==> src/rtl/waveform_ram_arbiter.sv <==
// Round-robin arbiter sharing one RAM DMA read port among NUM_REQ waveform requesters.
// Optional watchdog on the RAM response: define WAVEFORM_RAM_ARBITER_TIMEOUT_EN.
module waveform_ram_arbiter #(
  parameter int unsigned NUM_REQ      = 4,
  parameter int unsigned NUM_REQ_WID  = 2,
  parameter int unsigned RAM_WID      = 32,
  parameter int unsigned RAM_WORD_WID = 16,
  parameter int unsigned TIMEOUT      = 255,
  parameter int unsigned TIMEOUT_WID  = 8
) (
  input  logic                       clk,
  input  logic                       rst_L,
  input  logic [NUM_REQ*RAM_WID-1:0] req_addr,
  input  logic [NUM_REQ-1:0]         req_read,
  output logic [NUM_REQ-1:0]         req_valid,
  output logic [RAM_WORD_WID-1:0]    req_word,
  output logic [NUM_REQ-1:0]         grant,
  output logic [RAM_WID-1:0]         ram_dma_addr,
  output logic                       ram_read,
  input  logic [RAM_WORD_WID-1:0]    ram_word,
  input  logic                       ram_valid,
  output logic                       timeout_err
);

  // Elaboration-time parameter sanity check.
  if ((2 ** NUM_REQ_WID) < NUM_REQ || TIMEOUT >= (2 ** TIMEOUT_WID)) begin : g_cfg_err
    $error("waveform_ram_arbiter: inconsistent parameter widths");
  end

  typedef enum logic [1:0] {
    ST_IDLE    = 2'd0,
    ST_ISSUE   = 2'd1,
    ST_RELEASE = 2'd2
  } state_e;

  state_e                   state_q, state_d;
  logic [NUM_REQ_WID-1:0]   rr_ptr_q, rr_ptr_d;
  logic [NUM_REQ_WID-1:0]   gnt_idx_q, gnt_idx_d;
  logic [NUM_REQ-1:0]       grant_q, grant_d;
  logic [NUM_REQ-1:0]       req_valid_q, req_valid_d;
  logic [RAM_WORD_WID-1:0]  req_word_q, req_word_d;
  logic                     ram_read_q, ram_read_d;
  logic [RAM_WID-1:0]       ram_dma_addr_q, ram_dma_addr_d;

`ifdef WAVEFORM_RAM_ARBITER_TIMEOUT_EN
  logic [TIMEOUT_WID-1:0]   wd_cnt_q, wd_cnt_d;
  logic                     timeout_err_q, timeout_err_d;
`endif

  logic [RAM_WID-1:0]       addr_arr [NUM_REQ];
  logic                     pick_vld;
  logic [NUM_REQ_WID-1:0]   pick_idx;
  logic [NUM_REQ_WID-1:0]   cand_idx;
  int                       cand;

  for (genvar g = 0; g < NUM_REQ; g++) begin : g_addr
    assign addr_arr[g] = req_addr[g*RAM_WID +: RAM_WID];
  end

  // First requesting index at or above rr_ptr, wrapping; scanned high-to-low so the nearest wins.
  always_comb begin
    pick_vld = 1'b0;
    pick_idx = '0;
    cand     = 0;
    cand_idx = '0;
    for (int k = int'(NUM_REQ) - 1; k >= 0; k--) begin
      cand = int'(rr_ptr_q) + k;
      if (cand >= int'(NUM_REQ)) begin
        cand = cand - int'(NUM_REQ);
      end
      cand_idx = NUM_REQ_WID'(cand);
      if (req_read[cand_idx]) begin
        pick_vld = 1'b1;
        pick_idx = cand_idx;
      end
    end
  end

  // Next-state and registered-output logic.
  always_comb begin
    state_d        = state_q;
    rr_ptr_d       = rr_ptr_q;
    gnt_idx_d      = gnt_idx_q;
    grant_d        = grant_q;
    req_valid_d    = req_valid_q;
    req_word_d     = req_word_q;
    ram_read_d     = ram_read_q;
    ram_dma_addr_d = ram_dma_addr_q;
`ifdef WAVEFORM_RAM_ARBITER_TIMEOUT_EN
    wd_cnt_d       = wd_cnt_q;
    timeout_err_d  = timeout_err_q;
`endif

    case (state_q)
      ST_IDLE: begin
        if (pick_vld) begin
          gnt_idx_d          = pick_idx;
          grant_d            = '0;
          grant_d[pick_idx]  = 1'b1;
          ram_dma_addr_d     = addr_arr[pick_idx];
          ram_read_d         = 1'b1;
          state_d            = ST_ISSUE;
`ifdef WAVEFORM_RAM_ARBITER_TIMEOUT_EN
          wd_cnt_d           = '0;
`endif
        end
      end

      // Requester dropping req_read here does not abort; only the RAM ends the access.
      ST_ISSUE: begin
        if (ram_valid) begin
          ram_read_d  = 1'b0;
          req_word_d  = ram_word;
          req_valid_d = grant_q;
          state_d     = ST_RELEASE;
        end
`ifdef WAVEFORM_RAM_ARBITER_TIMEOUT_EN
        else if (wd_cnt_q == TIMEOUT_WID'(TIMEOUT - 1)) begin
          ram_read_d    = 1'b0;
          req_word_d    = '0;
          req_valid_d   = grant_q;
          timeout_err_d = 1'b1;
          state_d       = ST_RELEASE;
        end else begin
          wd_cnt_d = wd_cnt_q + TIMEOUT_WID'(1);
        end
`endif
      end

      ST_RELEASE: begin
        if (!req_read[gnt_idx_q]) begin
          req_valid_d = '0;
          grant_d     = '0;
          rr_ptr_d    = (gnt_idx_q == NUM_REQ_WID'(NUM_REQ - 1)) ? '0
                                                                 : gnt_idx_q + NUM_REQ_WID'(1);
          state_d     = ST_IDLE;
        end
      end

      default: begin
        state_d = ST_IDLE;
      end
    endcase
  end

  // State and output registers with synchronous active-low reset.
  always_ff @(posedge clk) begin
    if (!rst_L) begin
      state_q        <= ST_IDLE;
      rr_ptr_q       <= '0;
      gnt_idx_q      <= '0;
      grant_q        <= '0;
      req_valid_q    <= '0;
      req_word_q     <= '0;
      ram_read_q     <= 1'b0;
      ram_dma_addr_q <= '0;
`ifdef WAVEFORM_RAM_ARBITER_TIMEOUT_EN
      wd_cnt_q       <= '0;
      timeout_err_q  <= 1'b0;
`endif
    end else begin
      state_q        <= state_d;
      rr_ptr_q       <= rr_ptr_d;
      gnt_idx_q      <= gnt_idx_d;
      grant_q        <= grant_d;
      req_valid_q    <= req_valid_d;
      req_word_q     <= req_word_d;
      ram_read_q     <= ram_read_d;
      ram_dma_addr_q <= ram_dma_addr_d;
`ifdef WAVEFORM_RAM_ARBITER_TIMEOUT_EN
      wd_cnt_q       <= wd_cnt_d;
      timeout_err_q  <= timeout_err_d;
`endif
    end
  end

  assign grant        = grant_q;
  assign req_valid    = req_valid_q;
  assign req_word     = req_word_q;
  assign ram_read     = ram_read_q;
  assign ram_dma_addr = ram_dma_addr_q;

`ifdef WAVEFORM_RAM_ARBITER_TIMEOUT_EN
  assign timeout_err  = timeout_err_q;
`else
  assign timeout_err  = 1'b0;
`endif

endmodule

==> config.mk <==
export PLATFORM = ihp-sg13g2
export DESIGN_NAME = waveform_ram_arbiter
export DESIGN_NICKNAME = d
export VERILOG_FILES = /design/src/rtl/waveform_ram_arbiter.sv
export SDC_FILE = /design/constraint.sdc
export NUM_CORES = 1
export LEC_CHECK = 0
export BUFFER_PORTS_ARGS = -buffer_cell sg13g2_buf_1
export CAP_MARGIN = 20
export CORE_ASPECT_RATIO = 1.5
export CORE_MARGIN = 18
export CORE_UTILIZATION = 49
export DETAILED_ROUTE_END_ITERATION = 6
export PLACE_DENSITY = 0.94
export SLEW_MARGIN = 10
export SYNTH_ARGS = -nofsm -noshare
export SYNTH_HDL_FRONTEND = slang
export SYNTH_SLANG_ARGS = --single-unit
export TNS_END_PERCENT = 1
==> constraint.sdc <==
create_clock -name clk -period 1.7 [get_ports clk]
set_clock_uncertainty 0.2 [all_clocks]
set_input_delay 0.255 -clock clk [delete_from_list [all_inputs] [get_ports clk]]
set_output_delay 0.255 -clock clk [all_outputs]
set_load 0.05 [all_outputs]
==> Yosys cells after proc, flatten, opt, wreduce, memory -nomap -nowiden <==
Cells that the tools add are included.
{ "word_totals": {"elab_cells": 88, "out_inout_bits": 58, "inputBits": 151, "ff_bits": 63} }
{ "op_classes": {"n_bitwise": 2, "n_lt_le_gt_ge": 12, "reduce_logical": 12, "eq_ne": 6, "mux": 40, "addsub": 8} }
{ "ops": {"columns": ["cell", "n"], "rows": [
  ["32-bit binary-select mux with 2-bit select", 1],
  ["32-bit two-way mux", 2],
  ["2-bit two-way mux", 12],
  ["2-bit by 3-bit less-than comparator with 1-bit output, second input constant", 6],
  ["4-bit one-hot mux with 2 select lines", 2],
  ["3-bit >= comparator, second input constant", 4],
  ["1-bit two-way mux", 12],
  ["4-bit two-way mux", 3],
  ["3-bit AND reduction", 4],
  ["1-bit binary-select mux with 2-bit select", 5],
  ["2-bit by 1-bit subtractor with 2-bit output, second input constant", 4],
  ["2-bit by 2-bit adder with 3-bit output, second input constant", 2],
  ["2-bit != test, second input constant", 3],
  ["2-bit one-hot mux with 3 select lines", 1],
  ["2-bit AND reduction", 3],
  ["2-bit nonzero test", 3],
  ["2-bit equality test, second input constant", 2],
  ["2-bit by 1-bit adder with 3-bit output, second input constant", 1],
  ["2-bit by 3-bit >= comparator with 1-bit output, second input constant", 1],
  ["2-bit NOT with 3-bit output", 1],
  ["2-bit by 1-bit adder with 2-bit output, second input constant", 1],
  ["1-bit demux with 2-bit select", 1],
  ["2-bit by 1-bit equality test with 1-bit output, second input constant", 1],
  ["2-bit by 1-bit >= comparator with 1-bit output, second input constant", 1],
  ["other kinds (4)", 4]
]} }

==> Logic depth before layout (Yosys ltp) <==
Gate-level depths: netlist (run 1).
{ "logic_depth": {"ltp_word": 15, "mapped_depth": 9, "mapped_depth_nobuf": 5} }

==> Worst setup path before layout (run 1) <==
No wires, ideal clock.
{ "synth_timing": {"path_type": "in2reg", "startpoint": "input req_read[0]", "endpoint": "register ram_dma_addr_q[15] (netlist: ram_dma_addr[15])", "t_required_ns": 1.376, "arrival_ns": 1.052, "n_path_buf": 4, "setup_ns": 0.124, "path_stages": 9, "path_slack_ns": 0.324, "path_cell_list": "buf_16 > nor2b_2 > a221oi_1 > buf_4 > buf_16 > buf_16 > and3_1 > o21ai_1 > a21oi_1"} }
{ "synth_via": {"elab_chain_len": 10, "elab_cells_between_ends": 21, "classes_between": "mux: 19; bitwise: 1; reduce/logical: 1"} }
{ "synth_lines": {"columns": ["item", "line", "source"], "rows": [
  ["start, declared", "14", "input logic [NUM_REQ-1:0] req_read,"],
  ["1-bit binary-select mux with 2-bit select", "72", "if (req_read[cand_idx]) begin"],
  ["1-bit two-way mux (implied by the code)", "72", null],
  ["2-bit two-way mux (4 in a row)", "72", null],
  ["2-bit NOT with 3-bit output (implied by the code)", "100", "ram_dma_addr_d = addr_arr[pick_idx];"],
  ["32-bit binary-select mux with 2-bit select", "100", null],
  ["32-bit two-way mux (implied by the code) (2 in a row)", "100", null],
  ["end signal, assigned", "169", "ram_dma_addr_q <= ram_dma_addr_d;"],
  ["end, declared", "43", "logic [RAM_WID-1:0] ram_dma_addr_q, ram_dma_addr_d;"]
]} }
Several ways; a longest one is shown, not always the timed one. The select of a mux whose other input is x is not followed.
A chain may end at the register's enable or synchronous reset.

==> Worst setup path after layout (run 1) <==
{ "layout_timing": {"startpoint": "register rr_ptr_q[1]", "endpoint": "register ram_dma_addr_q[2] (netlist: ram_dma_addr[2])"} }
{ "layout_via": {"elab_chain_len": 13, "elab_cells_between_ends": 36, "classes_between": "add/sub: 7; order compare: 4; mux: 23; bitwise: 1; reduce/logical: 1"} }
{ "layout_lines": {"columns": ["item", "line", "source"], "rows": [
  ["start, declared", "37", "logic [NUM_REQ_WID-1:0] rr_ptr_q, rr_ptr_d;"],
  ["start signal, assigned", "163", "rr_ptr_q <= rr_ptr_d;"],
  ["2-bit by 2-bit adder with 3-bit output", "67", "cand = int'(rr_ptr_q) + k;"],
  ["3-bit >= comparator or 2-bit by 1-bit subtractor with 2-bit output (tied branches)", "68, 69", null],
  ["2-bit two-way mux", "68", "if (cand >= int'(NUM_REQ)) begin"],
  ["1-bit binary-select mux with 2-bit select", "72", null],
  ["1-bit two-way mux (implied by the code)", "72", null],
  ["2-bit two-way mux (4 in a row)", "72", null],
  ["2-bit NOT with 3-bit output (implied by the code)", "100", null],
  ["32-bit binary-select mux with 2-bit select", "100", null],
  ["32-bit two-way mux (implied by the code) (2 in a row)", "100", null]
]} }
Several ways; a longest one is shown, not always the timed one. The select of a mux whose other input is x is not followed.

==> results of run 1 <==
-- sequential cells by signal, summed over array words and instances, names as in the netlist --
| name | count |
|---|---|
| gnt_idx_q | 2 |
| grant | 4 |
| req_valid | 4 |
| state_q | 2 |
| ram_dma_addr | 32 |
| ram_read | 1 |
| req_word | 16 |
| rr_ptr_q | 2 |
-- routing by layer --
metal / global-route usage (%) / up-vias / routed length, µm
Metal5: 0 / - / 12
Metal4: 1.62 / 6 / 1920
Metal3: 16.1 / 305 / 8500
Metal2: 29.8 / 2177 / 10900
Metal1: - / 2374 / -
-- cells in the mapped netlist (all sizes together) --
| library cell | number | area [µm²] |
|---|---|---|
| and3 | 35 | 445 |
| or3 | 1 | 12.7 |
| o21ai | 71 | 644 |
| dfrbpq | 63 | 3090 |
| and2 | 4 | 36.3 |
| tiehi | 1 | 7.26 |
| nand3 | 11 | 99.8 |
| nand2b | 3 | 27.2 |
| a21o | 1 | 12.7 |
| nand2 | 52 | 385 |
| nor2b | 5 | 49.0 |
| mux4 | 1 | 38.1 |
| a221oi | 33 | 479 |
| nor2 | 7 | 54.4 |
| a22oi | 3 | 32.5 |
| a21oi | 96 | 871 |
| tielo | 1 | 7.26 |
| nor3 | 2 | 25.4 |
| inv | 38 | 209 |
| xnor2 | 1 | 14.5 |
| buf | 54 | 802 |
-- logic make-up (layout without fill, tap and decap cells) --
logic type | Yosys count | in the layout | synth area share [%]
buffers and inverters | 92 | 370 | 13.8
muxes | 1 | 1 | 0.519
xor gates and xnor gates | 1 | 1 | 0.198
AOI/OAI and AO/OA | 204 | 204 | 27.8
and+or+nand+nor | 120 | 120 | 15.5
DFF | 63 | 63 | 42.1
other | 2 | 64 | 0.198
-- power by group through the flow --
| stage | clock network (mW) | logic, mW | registers (mW) |
|---|---|---|---|
| CTS | 1.96 | 0.775 | 2.21 |
| global route | 2.01 | 0.853 | 2.22 |
| global placement | 0 | 0.705 | 2.22 |
| detailed placement | 0 | 0.727 | 2.22 |
| floorplan | 0 | 0.335 | 2.40 |
| finish | 1.92 | 0.790 | 2.21 |
-- layout make-up --
type / count / area (µm²) / area share, %
multi-input combinational: 326 / 3230 / 30.7
sequential: 63 / 3090 / 29.4
timing repair buffer: 314 / 2750 / 26.2
clock buffer: 17 / 749 / 7.14
tie: 64 / 464 / 4.43
inverter: 38 / 209 / 1.99
clock inverter: 1 / 5.44 / 0.0519
-- worst paths after layout --
| path | depth (start not counted) | endpoint | start | slack (ns) |
|---|---|---|---|---|
| worst max-delay path | 9 | ram_dma_addr[2] | rr_ptr_q[1] | 0.10 |
| worst min-delay path | 3 | ram_dma_addr[21] | req_addr[21] | 0.01 |
| worst max register to register | 9 | ram_dma_addr[2] | rr_ptr_q[1] | 0.10 |
| worst min register to register | 1 | state_q[0] | state_q[1] | 0.09 |
-- worst min-delay path, delay by kind of cell --
family | cells | cell delay [ns]
buf+inv | 1 | 0.05
compound gates | 2 | 0.13
-- per-stage QoR --
stage | util [%] | setup slack (ns) | setup TNS (ns)
after global routing | 71.6 | 0.00242 | 0
final | 71.6 | 0.102 | 0
after global placement | 62.6 | 0.0579 | 0
after detailed placement | 62.6 | -0.0497 | -0.0746
after CTS | 71.2 | 0.0941 | 0
after floorplan | - | 0.324 | 0
==> impl_results.md, run 1 <==
- P_leak: roughly 340 nW
- Fin cells: 823
- Dpl cells: a little under 800
- CP endpoint kind: flip-flop
- Final hold violation count: 0
- Sequential share of the synthesized area: 42.1%
- Hold Slack: 0.0138 ns
- Seq pwr share: between 40% and 50%
- Initial antenna violation count: 0
- Crit-path leading delay family: buffers and inverters
- Row cnt: 39
- Worst-margin pin slew: ~0.47 ns
- Largest net degree at the start of global routing: 17
- Root buffer cell: buf_8
- Final ANT Viol Nets: 0
- Tot GR Track Use: between 10% and 20%
- Synth Warn #: 1
- Data required, critical path: 1.66 ns
- First-pass GRT wire length: roughly 32 mm
- Max_cap viols: 0
- PD cells: between 400 and 500 mW/mm²
- Failing checks: fanout limit
- Comb power frac: between 10% and 20%
- Startpoint types: flip-flop
- Highest Clock Rate: roughly 630 MHz
- HP Class: primary input to flip-flop
- WL per Instance: approximately 26 µm
- Post-DR vias/cell: 5.91
- Layout cell share with drive strength beyond 1: 4.50%
- DRT Wirelength: about 21 mm
- Outcome: finished, violations left
- Layout area overhead: 43.0%
- Via count: just under 5000
- CP cell instances: buf_1 > nor2b_1 > a22oi_1 > buf_8 > buf_8 > buf_8 > and3_1 > o21ai_1 > a21oi_1
- Global route overflow: 0
- Post-Syn Area per Cell: approximately 15 µm²
- RSZ-0062 raised after global routing: no
- Die Area: 0.0253 mm²
- Std-Cell Core Area: 0.0146 mm²
- Maximum ir drop on the vdd rail: about 6.7 mV
- Layout Nets: 975
- N_diodes: 0
- Vias in the first global route: roughly 4700
- Psw: 1.09 mW
- PostCTS Resize Cnt: 0
- Post-Layout Inst Area: about 0.010 mm²
- WS Path Type: flip-flop to flip-flop
- Iteration-0 DRC Markers: around 390
- Placed wire-length estimate: 17.0 mm
- Slew Limit Fails: 0
- Tapcell Cnt: 0
- Clock latency on the worst-skew pair: 0.28 ns
- Post-CTS Hold Fix Bufs: 31
- Clock H-tree levels: 4
- Post-Syn Instances: a little under 500
- # fillers: approximately 650
- DRT Pass-1 Iters: 4
- CP Max Fanout: 8
- Remaining DRCs: 0
- Initial core utilization: between 50% and 60%
- Setup-failing EPs final: 0
- Most frequent cells in the layout: 265 x buf_1, 96 x a21oi_1, 71 x o21ai_1, 63 x dfrbpq_1, 63 x tiehi
- Min cycle time layout: 1.60 ns
- Post-CTS Setup Inserts: 0
- I/O pins: 209
- Count of state elements after synthesis: between 60 and 70
- Clock Tree Buf Depth: 2
- Tcrit/Tclk final: 94.0%
- Mapped Area: between 0.007 and 0.008 mm²
- Die Height: about 190 µm
- Design Power: ~5 mW
- Chip width: between 100 and 150 µm
- Max-fanout violation count: 1
- Distinct cell type count after synthesis: 30
- Clk pwr share: about two fifths
- WP buf/inv: 4
- I/O Buffers: 207
- Net Sw Frac: between 20 and 25%
- Placed Instance Area: 0.00917 mm²
- Final Wtd Congestion: between 0.6 and 0.7
- CTS tree: built
- Largest stage delay, worst path: around 0.24 ns
- Commonest non-fill, non-tap cell in the layout: buf_1
- Clock sink total: 63
- Critical Path Most Common Cell: buf_8
- Cts bufs inserted: 17
- Arr. time, crit path: 1.56 ns
- Slowest CP cell: dfrbpq_1
- Power Internal: around 3.8 mW
- Clk slew on worst S/H paths: approximately 0.03 ns
- Max transition margin: 81.2%
No activity file was read; power rests on OpenSTA's default activity.
==> run 2, diff against run 1 <==
--- a/config.mk
+++ b/config.mk
@@ -10,8 +10,10 @@
 export CORE_ASPECT_RATIO = 1.5
 export CORE_MARGIN = 18
 export CORE_UTILIZATION = 49
+export CTS_CLUSTER_DIAMETER = 150
 export DETAILED_ROUTE_END_ITERATION = 6
 export PLACE_DENSITY = 0.94
+export SETUP_SLACK_MARGIN = 0.3
 export SLEW_MARGIN = 10
 export SYNTH_ARGS = -nofsm -noshare
 export SYNTH_HDL_FRONTEND = slang
==> run 2 against run 1 <==
  * The flow still finishes with violations (fanout limit)
  * Flip-flop and latch count stayed put
  * Sequential power about the same
  * Wire length increased by 2.3%
==> impl_results.md, run 2 (same netlist as run 1, synthesis figures left out) <==
- Outcome: finished, violations left
- Failing checks: fanout limit
- Die Area: 0.0253 mm²
- I/O Buffers: between 200 and 250
- Psw: 1.09 mW
- First-pass GRT wire length: 32.5 mm
- Arr. time, crit path: between 1 and 1.5 ns
- Comb power frac: between 10% and 20%
- Worst-margin pin slew: ~0.29 ns
- Clock latency on the worst-skew pair: approximately 0.28 ns
- Via count: 4927
- Power Internal: between 3 and 4 mW
- Initial antenna violation count: 0
- Vias in the first global route: 4771
- Iteration-0 DRC Markers: roughly 400
- PD cells: around 460 mW/mm²
- Worst slack, placed: -0.0497 ns
- WL per Instance: between 20 and 30 µm
- Startpoint types: flip-flop
- Std-Cell Core Area: approximately 0.015 mm²
- Number of flip-flops in the largest register: 32
- Max transition margin: between 80% and 90%
- Final ANT Viol Nets: 0
- Net Sw Frac: 22.1%
- Clock H-tree levels: 4
- CP endpoint kind: flip-flop
- Maximum ir drop on the vdd rail: slightly below 7 mV
- Final Wtd Congestion: 0.609
- Clk pwr share: 38.9%
- Slew Limit Fails: 0
- Layout cell share with drive strength beyond 1: 7.88%
- Layout area overhead: 46.4%
- I/O pins: between 200 and 250
- CTS tree: built
- Layout Nets: 990
- Final Util: 73.3%
- Clk slew on worst S/H paths: about 0.030 ns
- WS Path Type: flip-flop to flip-flop
- Remaining DRCs: 0
- HP Class: primary input to flip-flop
- Tcrit/Tclk final: a little over four fifths
- DRT Wirelength: approximately 22 mm
- Chip width: around 140 µm
- Most frequent cells in the layout: 257 x buf_1, 95 x a21oi_1, 71 x o21ai_1, 63 x tiehi, 61 x dfrbpq_1
- N_diodes: 0
- Placed Instance Area: ~0.0092 mm²
- Row cnt: 39
- Clock sink total: 63
- Cts bufs inserted: 17
- Max_cap viols: 0
- RSZ-0062 raised after global routing: yes
- Clock Tree Buf Depth: 2
- # fillers: roughly 630
- Largest net degree at the start of global routing: 17
- Placed wire-length estimate: between 15 and 20 mm
- Data required, critical path: around 1.7 ns
- Post-Layout Inst Area: 0.0107 mm²
- Setup-failing EPs final: 0
- Global route overflow: 0
- WP buf/inv: 4
- Highest Clock Rate: roughly 700 MHz
- Tot GR Track Use: approximately an eighth
- Critical Path Most Common Cell: buf_8
- Initial core utilization: 50.1%
- Min cycle time layout: 1.43 ns
- Largest stage delay, worst path: 0.22 ns
- Slowest CP cell: dfrbpq_2
- Commonest non-fill, non-tap cell in the layout: buf_1
- Post-route setup slack: between 0.2 and 0.3 ns
- Seq pwr share: 44.7%
- Tapcell Cnt: 0
- Design Power: about 4.9 mW
- CP cell instances: buf_8 > nor2b_2 > a22oi_1 > buf_8 > buf_8 > buf_8 > and3_1 > o21ai_1 > a21oi_1
- Die Height: ~190 µm
- Hold Slack: between 0.01 and 0.015 ns
- CP Max Fanout: 8
- Final hold violation count: 0
- Post-DR vias/cell: 5.88
- DRT Pass-1 Iters: 5
- P_leak: 333 nW
- Root buffer cell: buf_8
- Max-fanout violation count: 1
- Crit-path leading delay family: buffers and inverters
-- run 2: changes by cell type in the layout (fill, tap and decap cells not counted), sizes merged --
cell,delta
buf,+15
-- run 2: final cells by class --
class                   count  area [µm²]  share of cell area (%)
inverters                  38         210                    1.96
clock inverters             1        5.44                  0.0507
flip-flops and latches     63        3090                    28.8
tie cells                  64         464                    4.32
repair buffers            329        2990                    27.8
multi-input cells         326        3240                    30.1
clock buffers              17         749                    6.98
-- run 2: layer usage --
layer	up-vias	wire length [µm]	global-route usage, %
Metal1	2409	-	-
Metal2	2194	11100	30.4
Metal3	313	8570	16.3
Metal4	11	2120	1.69
Metal5	-	36	0
-- run 2: repair_timing --
item                                   CTS  global route
pin swaps                                2            10
setup endpoints to repair               33            51
hold buffers                            31             4
setup buffers                            9             6
gates resized for setup                 15            18
endpoints found under the hold margin   27             4
-- run 2: power groups by stage --
stage | Sequential, mW | Combinational, mW | Clock, mW
after floorplan | 2.40 | 0.335 | 0
after global placement | 2.22 | 0.705 | 0
after detailed placement | 2.22 | 0.727 | 0
after CTS | 2.21 | 0.783 | 1.96
after global routing | 2.22 | 0.875 | 2.01
final | 2.21 | 0.810 | 1.93
-- run 2: final timing paths --
path	start	endpoint	slack (ns)	cells past startpoint
worst max register to register	rr_ptr_q[1]	ram_dma_addr[22]	0.27	9
worst min-delay path	req_addr[84]	ram_dma_addr[20]	0.01	3
worst max-delay path	rr_ptr_q[1]	ram_dma_addr[22]	0.27	9
worst min register to register	state_q[1]	state_q[0]	0.10	1
-- run 2: tightest hold or removal path, cell delays in order --
cell and delay [ns]:
buf_1 0.05, a221oi_1 0.06, a21oi_1 0.06
-- run 2: stage by stage --
step | instances | TNS [ns]
CTS | 828 | 0
floorplan | 545 | 0
finish | 838 | 0
global route | 838 | 0
global placement | 770 | 0
detailed placement | 770 | -0.0746
==> run 3, diff against run 2 <==
==> constraint.sdc (replaced) <==
create_clock -name clk -period 1.4 [get_ports clk]
set_clock_uncertainty 0.2 [all_clocks]
set_input_delay 0.21 -clock clk [delete_from_list [all_inputs] [get_ports clk]]
set_output_delay 0.21 -clock clk [all_outputs]
set_load 0.05 [all_outputs]
==> run 3 against run 2 <==
  * The run ends with fanout limit, setup timing unresolved
  * Fmax fell by 8.6%
  * Global-route usage grew 4.7 points
  * Total power increased by 32%
  * Wire length grew 65%
  * Critical path depth fell by 1
==> impl_results.md, run 3 (same netlist as run 1, synthesis figures left out) <==
- Setup TNS: -3.18 ns
- Worst-margin pin slew: between 0.2 and 0.3 ns
- Hold Crit Start: req_addr[114]
- Min cycle time layout: around 1.6 ns
- WS Path Type: flip-flop to flip-flop
- Arr. time, crit path: between 1.5 and 2 ns
- Number of flip-flops in the largest register: 32
- PD cells: 524 mW/mm²
- DRT Pass-1 Iters: 5
- Routed wl Metal3: between 10 and 15 mm
- Startpoint types: flip-flop
- Post-route setup slack: -0.167 ns
- RSZ-0062 raised after global routing: yes
- Clk slew on worst S/H paths: 0.03 ns
- CP Max Fanout: 6
- Layout Nets: 1074
- Cts bufs inserted: 17
- N_diodes: 0
- Initial core utilization: between 50% and 60%
- Tot GR Track Use: ~16%
- DR WL Metal4: around 8 mm
- Clock H-tree levels: 4
- Post-Layout Inst Area: around 0.012 mm²
- Placed Instance Area: a little under 0.01 mm²
- Crit-path leading delay family: compound AO/OA/AOI/OAI gates
- HP Class: primary input to flip-flop
- Initial antenna violation count: 0
- Final ANT Viol Nets: 0
- Final Wtd Congestion: about 0.62
- Outcome: finished, violations left
- Placed wire-length estimate: about 18 mm
- Tapcell Cnt: 0
- Remaining DRCs: 0
- Metal2 wire length: about 15 mm
- Tcrit/Tclk final: 112%
- Design Power: approximately 6.5 mW
- Critical R2R Launch: rr_ptr_q[1]
- First-pass GRT wire length: between 40 and 50 mm
- Layout cell share with drive strength beyond 1: about a fifth
- Hold path depth: 4
- WL per Instance: between 30 and 40 µm
- Clock latency on the worst-skew pair: a little under 0.3 ns
- Fin cells: approximately 920
- P_leak: between 200 and 300 nW
- Hold Slack: 0.0397 ns
- Layout area overhead: 70.2%
- RR Endpoint: ram_dma_addr[24]
- Max-fanout violation count: 1
- Iteration-0 DRC Markers: roughly 960
- Max_cap viols: 0
- WP buf/inv: 3
- Post-DR vias/cell: between 7 and 8
- Highest Clock Rate: between 600 and 700 MHz
- Maximum ir drop on the vdd rail: approximately 8.9 mV
- Die Height: between 150 and 200 µm
- Reg2Reg Setup Slack: -0.17 ns
- Setup-failing EPs final: 33
- Vias in the first global route: ~5800
- I/O Buffers: between 200 and 250
- Chip width: ~140 µm
- R2R cell count: 8
- Slowest CP cell: a221oi_1
- CTS tree: built
- Via count: 6567
- Std-Cell Core Area: ~0.015 mm²
- Failing checks: fanout limit, setup timing
- Die Area: 0.0253 mm²
- Slew Limit Fails: 0
- I/O pins: 209
- Data required, critical path: approximately 1.4 ns
- CP cell instances: buf_2 > buf_1 > nand2b_2 > a21oi_1 > nor2_2 > buf_4 > a221oi_1 > a21oi_1
- Dpl cells: roughly 800
- Global route overflow: 0
- Largest stage delay, worst path: 0.22 ns
- Critical Path Most Common Cell: a21oi_1
- Max transition margin: 89.7%
- DRT Wirelength: around 36 mm
- Hold Crit Endpoint: ram_dma_addr[18]
- Largest net degree at the start of global routing: 17
- Clock sink total: 63
- CP endpoint kind: flip-flop
- Final hold violation count: 0
- Row cnt: 39
- Clock Tree Buf Depth: 2
- Most frequent cells in the layout: 199 x buf_1, 84 x dlygate4sd3_1, 80 x a21oi_1, 78 x buf_2, 71 x o21ai_1
- Root buffer cell: buf_8
- Commonest non-fill, non-tap cell in the layout: buf_1
run 3: changes by cell type in the layout (fill, tap and decap cells not counted), moves of 15 or more:
| cell | before | now |
|---|---|---|
| buf_2 | 24 | 78 |
| buf_4 | 2 | 17 |
| buf_8 | 10 | 35 |
| dlygate4sd3_1 | 35 | 84 |
| buf_1 | 257 | 199 |
| a21oi_2 | 1 | 16 |
| a21oi_1 | 95 | 80 |
run 3: per-layer routing:
metal | global-route usage, % | vias to the layer above | share of wire (%)
Metal5 | 0 | - | 0.83
Metal4 | 6.68 | 57 | 22
Metal3 | 20.4 | 909 | 36
Metal2 | 41.3 | 3021 | 41
Metal1 | - | 2580 | -
run 3: where the power goes:
group / internal (mW) / switching (mW)
combinational: 0.577 / 0.835
clock: 1.71 / 0.717
sequential: 2.63 / 0.0811
total: 4.91 / 1.63
run 3: final cells by class:
type | count | area (µm²)
Inverter | 38 | 210
Multi-Input combinational cell | 326 | 3340
Tie cell | 64 | 464
Clock buffer | 17 | 749
Fill cell | 395 | 2160
Clock inverter | 1 | 5.44
Sequential cell | 63 | 3090
Timing Repair Buffer | 413 | 4620
run 3: how the worst max path moves through the flow:
stage                             endpoint  cells after the start        start
final                     ram_dma_addr[24]                      8  rr_ptr_q[1]
after global routing       ram_dma_addr[3]                      9  rr_ptr_q[1]
after CTS                  ram_dma_addr[7]                      8  rr_ptr_q[1]
after detailed placement  ram_dma_addr[10]                      9  req_read[3]
after global placement     ram_dma_addr[5]                      9  req_read[3]
after floorplan           ram_dma_addr[23]                      9  req_read[0]
run 3: worst reg2reg max path: cells and delay by family (launching register included):
kind | cells | stage delay [ns]
AO/OA/AOI/OAI | 3 | 0.52
flip-flops | 1 | 0.21
AND/OR/NAND/NOR | 2 | 0.22
buffers and inverters | 3 | 0.27
run 3: repair_timing:
item | 4_1_cts | 5_1_grt
pin swaps | 31 | 55
endpoints found under the hold margin | 47 | 0
setup buffers | 7 | 15
gates resized for setup | 28 | 119
setup endpoints to repair | 112 | 117
hold buffers | 84 | 0
run 3: metrics by stage:
stage,utilization (%),setup WS [ns]
floorplan,-,0.0721
global placement,65.5,-0.150
detailed placement,65.7,-0.214
CTS,81.4,-0.0197
global route,85.2,-0.207
finish,85.2,-0.167
